--- config.mk ---
export PLATFORM = ihp-sg13g2
export DESIGN_NAME = fetch_stage_flat
export DESIGN_NICKNAME = d
export VERILOG_FILES = /design/src/rtl/fetch_stage_if.sv /design/src/rtl/fetch_stage.sv /design/src/flat_wrapper.sv
export SDC_FILE = /design/constraint.sdc
export NUM_CORES = 1
export LEC_CHECK = 0
export BUFFER_PORTS_ARGS = -buffer_cell sg13g2_buf_2
export CORE_ASPECT_RATIO = 1.75
export CORE_MARGIN = 30
export CORE_UTILIZATION = 50
export CTS_BUF_LIST = sg13g2_buf_16
export DETAILED_ROUTE_END_ITERATION = 10
export GPL_TIMING_DRIVEN = 0
export HOLD_SLACK_MARGIN = 0.03
export PLACE_DENSITY = 0.77
export SLEW_MARGIN = 30
export SYNTH_ARGS = -nofsm -noshare
export SYNTH_HDL_FRONTEND = slang
export SYNTH_SLANG_ARGS = --single-unit
--- constraint.sdc ---
create_clock -name clk -period 2.4 [get_ports clk]
set_input_delay 0.12 -clock clk [delete_from_list [all_inputs] [get_ports clk]]
set_output_delay 0.12 -clock clk [all_outputs]
set_load 0.01 [all_outputs]
--- src/rtl/fetch_stage_if.sv ---
// fetch_stage_if: control, redirect, imem and IF/ID signals of the fetch stage
interface fetch_stage_if #(parameter int DATA_WIDTH = 32);
  logic stall, flush, PCSrc, jalr_en, valid_d, halted, misalign;
  logic [DATA_WIDTH-1:0] ImmExt, jalr_target, instr_i, PC, instr_d, pc_d, pc_plus4_d;
  logic [31:0] fetch_count;
  modport master (
    output stall, flush, PCSrc, ImmExt, jalr_en, jalr_target, instr_i,
    input PC, instr_d, pc_d, pc_plus4_d, valid_d, halted, misalign, fetch_count
  );
  modport slave (
    input stall, flush, PCSrc, ImmExt, jalr_en, jalr_target, instr_i,
    output PC, instr_d, pc_d, pc_plus4_d, valid_d, halted, misalign, fetch_count
  );
endinterface

--- src/rtl/fetch_stage.sv ---
// fetch_stage: RV32I PC / next-PC select / IF-ID register; FETCH_MISALIGN_TRAP_EN halts on misaligned redirect targets
module fetch_stage #(
  parameter int DATA_WIDTH = 32,
  parameter logic [DATA_WIDTH-1:0] RESET_PC = 32'hBFC0_0000
) (
  input logic clk,
  input logic rst,
  fetch_stage_if.slave f
);
  typedef enum logic {RUN, HALT} state_t;
  state_t state;
  logic redirect, squash;
  logic [DATA_WIDTH-1:0] seq, target, next_pc;
  assign seq = f.PC + DATA_WIDTH'(4);
  // redirects come from the decode-stage instruction, so a bubble there cannot redirect
  assign redirect = f.valid_d & (f.jalr_en | f.PCSrc);
  assign target = f.jalr_en ? (f.jalr_target & ~DATA_WIDTH'(1)) : f.pc_d + f.ImmExt;
  assign squash = f.flush | redirect;
`ifdef FETCH_MISALIGN_TRAP_EN
  logic bad;
  assign bad = redirect & (|target[1:0]);
  assign next_pc = redirect ? target : seq;
`else
  assign next_pc = redirect ? (target & ~DATA_WIDTH'(3)) : seq;
  assign f.misalign = 1'b0;
`endif
  always_ff @(posedge clk) begin
    if (rst) begin
      state <= RUN;
      f.PC <= RESET_PC;
      f.instr_d <= '0;
      f.pc_d <= '0;
      f.pc_plus4_d <= '0;
      f.valid_d <= 1'b0;
      f.halted <= 1'b0;
      f.fetch_count <= '0;
`ifdef FETCH_MISALIGN_TRAP_EN
      f.misalign <= 1'b0;
`endif
    end else if (state == RUN) begin
      if (f.stall) begin
        if (f.flush) f.valid_d <= 1'b0;
`ifdef FETCH_MISALIGN_TRAP_EN
      end else if (bad) begin
        state <= HALT;
        f.halted <= 1'b1;
        f.misalign <= 1'b1;
        f.valid_d <= 1'b0;
`endif
      end else begin
        f.PC <= next_pc;
        f.instr_d <= f.instr_i;
        f.pc_d <= f.PC;
        f.pc_plus4_d <= seq;
        f.valid_d <= !squash;
        if (!squash) f.fetch_count <= f.fetch_count + 32'd1;
      end
    end
  end
endmodule

--- src/flat_wrapper.sv ---
// flat-port wrapper written by rule: the top's interface ports become plain ports
module fetch_stage_flat 
#(
  parameter int DATA_WIDTH = 32,
  parameter logic [DATA_WIDTH-1:0] RESET_PC = 32'hBFC0_0000
)
  (clk, rst, f_stall, f_flush, f_PCSrc, f_ImmExt, f_jalr_en, f_jalr_target, f_instr_i, f_PC, f_instr_d, f_pc_d, f_pc_plus4_d, f_valid_d, f_halted, f_misalign, f_fetch_count);
  fetch_stage_if #(.DATA_WIDTH(DATA_WIDTH)) f_i ();
  input logic clk;
  input logic rst;
  input wire logic [$bits(f_i.stall)-1:0] f_stall;
  input wire logic [$bits(f_i.flush)-1:0] f_flush;
  input wire logic [$bits(f_i.PCSrc)-1:0] f_PCSrc;
  input wire logic [$bits(f_i.ImmExt)-1:0] f_ImmExt;
  input wire logic [$bits(f_i.jalr_en)-1:0] f_jalr_en;
  input wire logic [$bits(f_i.jalr_target)-1:0] f_jalr_target;
  input wire logic [$bits(f_i.instr_i)-1:0] f_instr_i;
  output wire logic [$bits(f_i.PC)-1:0] f_PC;
  output wire logic [$bits(f_i.instr_d)-1:0] f_instr_d;
  output wire logic [$bits(f_i.pc_d)-1:0] f_pc_d;
  output wire logic [$bits(f_i.pc_plus4_d)-1:0] f_pc_plus4_d;
  output wire logic [$bits(f_i.valid_d)-1:0] f_valid_d;
  output wire logic [$bits(f_i.halted)-1:0] f_halted;
  output wire logic [$bits(f_i.misalign)-1:0] f_misalign;
  output wire logic [$bits(f_i.fetch_count)-1:0] f_fetch_count;
  assign f_i.stall = f_stall;
  assign f_i.flush = f_flush;
  assign f_i.PCSrc = f_PCSrc;
  assign f_i.ImmExt = f_ImmExt;
  assign f_i.jalr_en = f_jalr_en;
  assign f_i.jalr_target = f_jalr_target;
  assign f_i.instr_i = f_instr_i;
  assign f_PC = f_i.PC;
  assign f_instr_d = f_i.instr_d;
  assign f_pc_d = f_i.pc_d;
  assign f_pc_plus4_d = f_i.pc_plus4_d;
  assign f_valid_d = f_i.valid_d;
  assign f_halted = f_i.halted;
  assign f_misalign = f_i.misalign;
  assign f_fetch_count = f_i.fetch_count;
  fetch_stage #(.DATA_WIDTH(DATA_WIDTH), .RESET_PC(RESET_PC)) u_core (.clk(clk), .rst(rst), .f(f_i));
endmodule
## Word-level counts from Yosys, hierarchy flattened

Index checks and enable logic that the tools add are counted.

- Register bits after elaboration: 161
- Input bits: 102
- Output and inout bits: 163
- Logic and storage cells: 21

- Add/sub/neg operators: 3
- Equal/unequal tests: 1
- Multiplexer cells: 4
- Bitwise gates (word level): 5
- Reduce and logical (&&, ||, !) cells: 2

Operators with widths:

| operator | count |
|---|---|
| $mux W32 | 2 |
| $add A32 B1 Y32 const B | 1 |
| $add A32 B3 Y32 const B | 1 |
| $add A32 B32 Y32 | 1 |
| $mux W1 | 2 |
| $ne A2 B1 Y1 const B | 1 |
| $not A1 Y1 | 2 |
| $or A1 B1 Y1 | 2 |
| $reduce_and A2 Y1 | 1 |
| $and A1 B1 Y1 | 1 |
| $logic_not A1 Y1 | 1 |

## Logic depth before layout (Yosys ltp)

Gate-level depths: netlist of run 1.

- Depth after elaboration: 5
- Depth in mapped cells: 17
- Mapped depth without buffers: 12

## Worst setup path after synthesis of run 1

Ideal clock, no wire load.

- Path type: input to register
- Start point: in f_jalr_en
- End point: reg u_core.f.fetch_count[31] (netlist name)
- Setup time: 0.120 ns
- Arrival: 2.259 ns
- Data required time: 2.280 ns
- Setup slack: 0.021 ns
- Cell stages on the path: 16
- Path buffers: 4
- Cells stage by stage: buf_4 o21ai_1 buf_4 and4_2 and4_1 nand4_1 nor4_2 nand4_1 buf_4 nor2_2 and4_1 and4_1 buf_8 nand4_1 xor2_1 nor2_2

- Word-level cells in the longest chain between the ends: 5

RTL lines:

| element | line | text |
|---|---|---|
| from (decl) | flat_wrapper.sv:15 | `input wire logic [$bits(f_i.jalr_en)-1:0] f_jalr_en;` |
| $or A1 B1 Y1 | fetch_stage.sv:16 | `assign redirect = f.valid_d & (f.jalr_en \| f.PCSrc);` |
| $and A1 B1 Y1 | fetch_stage.sv:16 |  |
| $or A1 B1 Y1 | fetch_stage.sv:18 | `assign squash = f.flush \| redirect;` |
| $not A1 Y1 (no line) | -- |  |
| $reduce_and A2 Y1 (no line) | -- |  |

Every way passes these cells.
A chain may end at the register's enable or synchronous reset.

## Worst setup path in the final report of run 1

- Start point: reg u_core.f.valid_d (netlist name)
- End point: reg u_core.f.fetch_count[22] (netlist name)

- Word-level cells in the longest chain between the ends: 4

RTL lines:

| element | line |
|---|---|
| $and A1 B1 Y1 | fetch_stage.sv:16 |
| $or A1 B1 Y1 | fetch_stage.sv:18 |
| $not A1 Y1 (no line) | -- |
| $reduce_and A2 Y1 (no line) | -- |

Every way passes these cells.

==> flow_summary_export.csv, run 1 <==
group,metric,value,unit
die,initial_core_util,0.503,
detailed_routing,vias,10700,
cts,path_clk_slew,0.02,ns
detailed_routing,wl_metal2,26.4,mm
critical_path,worstPathArrival,2.46,ns
critical_path,critPathLaunchType,"flop",
cts,cts.path.max_buffers,3,
yosys,synthCells,1219,
detailed_routing,drc,0,
timing,drv_slew,0,
grt,grt.overflow.total,0,
detailed_routing,drt_iter0_markers,979,
placement,portBuffers,241,
timing,setup_violations,0,
timing,timing.setup.tns,0,ns
detailed_routing,drtPass1Iterations,5,
grt,first_global_vias,10000,
yosys,syn_area,0.0173,mm²
cts,cts_made_buffers,49,
placement,dp.cells,1678,
yosys,postSynthAreaPerCell,14.2,µm²
detailed_routing,routed_wirelength,54.4,mm
die,die_h,306,µm
die,die_w,201,µm
worst_hold_path,holdPathStages,3,
timing,fin_ws,0.101,ns
grt,antenna_found_initial,0,
critical_path,worstPathRequired,2.57,ns
grt,grt_usage,0.115,
grt,grt_max_degree,17,
timing,hold_violations,0,
timing,max_freq,0.435,GHz
status,violations,"fanout limit",
cts,cts_tree,"built",
placement,pre_cts_slack,-0.357,ns
die,core,0.0344,mm²
timing,drv_fanout,1,
yosys,seq_area_frac_synth,0.439,
placement,gp_congestion,0.546,
yosys,yosysWarnings,1,
timing,rsz0062_at_grt,"true",
timing,tightest_slew,0.667,ns
placement,dp_hpwl,43.0,mm
cts,cts_root_buffer,"buf_16",
critical_path,reg2reg_depth,19,
pwr,finalPower,0.00829,W
pwr,power_density,341,mW/mm²
pwr,ir_worst_vdd,8780,µV
timing,layout_min_cycle_time,2.30,ns
critical_path,critPathKind,"flop to flop",
cts,cts_sinks,155,
die,io_pins,265,
cts,h-tree-depth,5,
timing,post-route-period-util,0.958,
yosys,synth-seq-cells,155,
cts,clk_latency,0.29,ns
detailed_routing,via_per_inst,5.90,
layout,nets,1905,
critical_path,cp_max_fo,4,
yosys,synthDistinctLibCells,34,
layout,fin_cells,1806,
detailed_routing,wire_per_inst,30.1,µm
detailed_routing,metal4WireLength,6.32,mm
detailed_routing,antenna_left,0,
layout,insertedDiodeCount,0,
pwr,leakage,795,nW
timing,skew,0.0141,ns
worst_hold_path,hp-class,"primary input to flop",
yosys,synthFlopType,"dfrbpq_1",
detailed_routing,metal3WireLength,21.6,mm
job,drv_cap,0,
grt,grt_pass1_wl,77.1,mm
die,tapCellCount,0,
critical_path,worst_setup_path_end_kind,"flop",
layout,area_growth,40.2,%
die,dieArea,0.0614,mm²
layout,drive_above_1_share,0.179,
die,num_rows,65,
timing,relSlewSlack,0.734,
status,status,"complete, but fails checks",
layout,fillers,1700,
-- routing by layer --
metal   GRT usage  vias to the layer above  part of all wire
Metal1          -                     5190                 -
Metal2      0.299                     4870              0.49
Metal3      0.158                      581              0.40
Metal4     0.0191                       15              0.12
Metal5          0                        -           0.00088
-- report_power, final --
group / internal (W) / switching, W
clock: 0.00296 / 0.00109
sequential: 0.00357 / 0.0000337
combinational: 0.000246 / 0.000385
total: 0.00678 / 0.00151
-- cells in the final DEF (no fill, tap or decap), types with 3 or more instances in the layout --
| cell type | n |
|---|---|
| buf_2 | 245 |
| buf_1 | 203 |
| nand2_1 | 201 |
| tiehi | 155 |
| dfrbpq_1 | 151 |
| nor2_1 | 149 |
| a21oi_1 | 146 |
| o21ai_1 | 90 |
| xnor2_1 | 76 |
| buf_16 | 49 |
| inv_1 | 39 |
| xor2_1 | 36 |
| dlygate4sd3_1 | 33 |
| and2_1 | 26 |
| nor3_1 | 26 |
| nand3_1 | 24 |
| a22oi_1 | 19 |
| a221oi_1 | 19 |
| nand4_1 | 14 |
| or2_1 | 13 |
| a21o_1 | 10 |
| tielo | 8 |
| nor2b_1 | 7 |
| nor2_2 | 7 |
| nand3b_1 | 7 |
| and4_1 | 6 |
| nand2b_1 | 6 |
| mux2_1 | 6 |
| and3_1 | 5 |
| nor4_1 | 5 |
| buf_4 | 4 |
| dfrbpq_2 | 4 |
| buf_8 | 3 |
| a21oi_2 | 3 |
-- cell families after synthesis --
logic type      synth area share
mux                      0.00629
xor+xnor                  0.0939
buf+inv                   0.0620
flops                      0.439
other cells             0.000839
compound gates             0.161
simple gates               0.237
-- cells in the mapped netlist, types with 4 or more instances --
cell type | count | area [µm²]
nand3_1 | 24 | 218
a21o_1 | 11 | 140
inv_1 | 34 | 185
nor2b_1 | 7 | 63.5
buf_1 | 108 | 784
dfrbpq_1 | 155 | 7590
or2_1 | 13 | 118
and3_1 | 5 | 63.5
nor3_1 | 27 | 245
o21ai_1 | 90 | 816
a221oi_1 | 19 | 276
nand2_1 | 202 | 1470
buf_2 | 4 | 36.3
nand3b_1 | 7 | 88.9
xor2_1 | 36 | 523
xnor2_1 | 76 | 1100
and4_1 | 6 | 87.1
mux2_1 | 6 | 109
and2_1 | 28 | 254
nor2_1 | 154 | 1120
nor4_1 | 5 | 54.4
nand2b_1 | 6 | 54.4
nand4_1 | 14 | 152
a22oi_1 | 19 | 206
a21oi_1 | 149 | 1350
-- what timing repair did --
item,CTS,global route
hold buffers,33,0
endpoints found under the setup margin,19,25
setup buffers,16,30
gates resized for setup,5,15
pin swaps,11,28
hold endpoints to repair,33,0
-- final timing paths --
check,to,slack (ns),start
max,u_core.f.fetch_count[22],0.10,u_core.f.valid_d
min,u_core.f.PC[29],0.1,f_jalr_target[29]
max reg2reg,u_core.f.fetch_count[22],0.10,u_core.f.valid_d
min reg2reg,u_core.f.pc_plus4_d[11],0.30,u_core.f.pc_plus4_d[11]
-- flip-flops by register name, summed over array words and instances, names as in the netlist --
register              flops
u_core.f.pc_plus4_d      30
u_core.f.valid_d          1
u_core.f.instr_d         32
u_core.f.pc_d            30
u_core.f.fetch_count     32
u_core.f.PC              30
-- metrics by stage --
stage          hold WS, ns   util  area (µm²)
2_1_floorplan        0.181      -       18500
3_3_place_gp         0.272  0.600       20700
3_5_place_dp         0.278  0.612       21100
4_1_cts             0.0751  0.697       24000
5_1_grt             0.0877  0.705       24300
6_report            0.0955  0.705       24300
-- critical path, cell delays in order (launching register included) --
cell and delay, ns:
dfrbpq_2 0.19, o21ai_1 0.06, buf_4 0.12, and4_2 0.19
and4_1 0.17, nand4_1 0.16, nor4_2 0.17, nand4_1 0.15
buf_4 0.11, nor2_2 0.07, and4_1 0.17, buf_1 0.09
buf_1 0.07, buf_1 0.06, buf_1 0.06, buf_1 0.07
buf_1 0.07, buf_1 0.07, xnor2_1 0.09, nor2_1 0.04
-- final cells by class --
cell class                      instances  area (µm²)  share of cell area
Multi-Input combinational cell        912        8680               0.358
Clock inverter                          5        27.2             0.00112
Tie cell                              163        1180              0.0488
Clock buffer                           49        2220              0.0916
Timing Repair Buffer                  377        3490               0.144
Inverter                               34         185             0.00763
Buffer                                111         869              0.0358
Sequential cell                       155        7600               0.313
Note: power is estimated with default switching activity, not from simulation.
==> inputs of run 2 (changes only) <==
--- a/config.mk
+++ b/config.mk
@@ -14,6 +14,7 @@
 export GPL_TIMING_DRIVEN = 0
 export HOLD_SLACK_MARGIN = 0.03
 export PLACE_DENSITY = 0.77
+export SETUP_SLACK_MARGIN = 0.4
 export SLEW_MARGIN = 30
 export SYNTH_ARGS = -nofsm -noshare
 export SYNTH_HDL_FRONTEND = slang
==> run 2 against run 1 <==
Against the previous run: the run ends with fanout limit, setup timing unresolved; combinational power is 11% higher; wire length is 6.9% higher; final cell count is 8.8% higher; clock skew is 0.0033 ns lower; maximum frequency is 6.6% lower; sequential cell count stayed put; global-route usage is 0.61 points higher; critical path type unchanged; critical endpoint is now u_core.f.PC[5].
==> flow_summary_export.csv, run 2 (synthesis gave the netlist of run 1 again) <==
group,metric,value,unit
critical_path,reg2reg_depth,25,
cts,clk_latency,0.29,ns
timing,relSlewSlack,0.732,
timing,max_freq,0.406,GHz
critical_path,crit_path_start,"u_core.f.pc_d[3]",
grt,grt_usage,0.121,
grt,first_global_vias,10700,
timing,rsz0062_at_grt,"true",
critical_path,worst_setup_path_end_kind,"flop",
cts,cts_made_buffers,49,
detailed_routing,drc,0,
layout,fin_util,0.755,
critical_path,critPathKind,"flop to flop",
timing,drv_slew,0,
die,io_pins,265,
die,tapCellCount,0,
pwr,leakage,735,nW
grt,grt_pass1_wl,81.8,mm
cts,h-tree-depth,5,
critical_path,cp-endpoint,"u_core.f.PC[5]",
cts,path_clk_slew,0.02,ns
cts,cts_root_buffer,"buf_16",
critical_path,r2r_end,"u_core.f.PC[5]",
detailed_routing,wire_per_inst,29.6,µm
placement,dp_hpwl,42.7,mm
timing,setup_violations,1,
grt,grt.overflow.total,0,
detailed_routing,drt_iter0_markers,1067,
timing,drv_fanout,1,
placement,portBuffers,241,
detailed_routing,antenna_left,0,
layout,multiInputGateArea,0.00887,mm²
die,num_rows,65,
detailed_routing,drtPass1Iterations,5,
grt,antenna_found_initial,0,
timing,hold_ws,0.0767,ns
critical_path,critPathLaunchType,"flop",
timing,fin_ws,-0.0618,ns
die,core,0.0344,mm²
job,drv_cap,0,
timing,post-route-period-util,1.03,
timing,tightest_slew,0.672,ns
critical_path,worstPathRequired,2.57,ns
layout,insertedDiodeCount,0,
critical_path,cp_max_fo,3,
worst_hold_path,hp-class,"primary input to flop",
detailed_routing,via_per_inst,5.84,
layout,drive_above_1_share,0.213,
layout,most-common-layout-cells,"buf_1, buf_2, nand2_1, tiehi, dfrbpq_1",
placement,place_area,0.0212,mm²
layout,area_growth,50.2,%
layout,final_area,0.0260,mm²
timing,hold_violations,0,
die,initial_core_util,0.503,
grt,grt_max_degree,17,
cts,cts_sinks,155,
layout,fillers,1487,
layout,reg.largest.list,"u_core.f.fetch_count: 32 flops, u_core.f.instr_d: 32 flops",
timing,skew,0.0108,ns
critical_path,ff2ff_setup_slack,-0.06,ns
pwr,finalPower,0.00835,W
detailed_routing,routed_wirelength,58.2,mm
critical_path,worstPathArrival,2.63,ns
timing,layout_min_cycle_time,2.46,ns
status,status,"complete, but fails checks",
cts,cts_tree,"built",
die,die_w,201,µm
layout,layout_commonest_cell,"buf_1",
die,dieArea,0.0614,mm²
die,die_h,306,µm
status,violations,"fanout limit, setup timing",
timing,timing.setup.tns,-0.0618,ns
critical_path,r2r_start,"u_core.f.pc_d[3]",
layout,nets,2063,
detailed_routing,vias,11500,
layout,ff_latch_area,0.00761,mm²
pwr,power_density,321,mW/mm²
cts,cts.path.max_buffers,3,
placement,gp_congestion,0.549,
pwr,ir_worst_vdd,6690,µV
run 2: cell count changes in the layout (fill, tap and decap cells not counted), sizes merged:
cell  previous run  this run
buf            504       662
inv             39        40
run 2: per-layer routing:
metal / vias to the layer above / GRT usage / wire length, µm
Metal5: - / 0 / 49
Metal4: 16 / 0.0274 / 7640
Metal3: 767 / 0.163 / 22300
Metal2: 5188 / 0.312 / 28100
Metal1: 5504 / - / -
run 2: repair_timing:
| item | 4_1_cts | 5_1_grt |
|---|---|---|
| hold buffers | 33 | 0 |
| pin swaps | 50 | 56 |
| endpoints found under the setup margin | 43 | 46 |
| setup buffers | 162 | 37 |
| gates cloned | 0 | 0 |
| hold endpoints to repair | 33 | 0 |
| gates resized for setup | 46 | 72 |
run 2: per-stage QoR:
step,setup slack (ns),instances
5_1_grt,-0.141,1965
2_1_floorplan,0.161,1380
3_5_place_dp,-0.314,1678
3_3_place_gp,-0.253,1621
4_1_cts,0.198,1928
6_report,-0.0618,1965
run 2: worst min-delay path by stage:
stage	startpoint	end	cells after the start
final	f_flush	u_core.f.fetch_count[0]	4
after global routing	f_flush	u_core.f.fetch_count[0]	4
after CTS	f_flush	u_core.f.fetch_count[0]	4
after detailed placement	f_flush	u_core.f.valid_d	2
after global placement	f_flush	u_core.f.valid_d	2
after floorplan	f_flush	u_core.f.valid_d	1
run 2: area by class of cell:
cell class	instances	share of cell area
Tie cell	163	0.0455
Multi-Input combinational cell	912	0.341
Inverter	34	0.00712
Timing Repair Buffer	530	0.185
Clock buffer	49	0.0855
Clock inverter	6	0.00126
Buffer	116	0.0419
Sequential cell	155	0.293
run 2: power by group:
group	internal, W	switching (W)
clock	0.00296	0.00108
combinational	0.000283	0.000415
sequential	0.00357	0.0000330
total	0.00682	0.00153
run 2: worst max-delay path: stages (launching register included):
cell and delay, ns:
dfrbpq_2 0.18, a22oi_1 0.12, buf_1 0.11, o21ai_1 0.15, buf_1 0.11, buf_1 0.07, buf_1 0.08, buf_1 0.07
buf_1 0.06, buf_1 0.07, buf_2 0.07, buf_1 0.07, buf_1 0.07, buf_1 0.06, buf_1 0.07, buf_1 0.07
buf_1 0.07, buf_1 0.08, buf_1 0.07, buf_1 0.07, nand2_2 0.05, xnor2_1 0.12, o21ai_1 0.11, a22oi_1 0.09
o21ai_1 0.11, and2_1 0.11
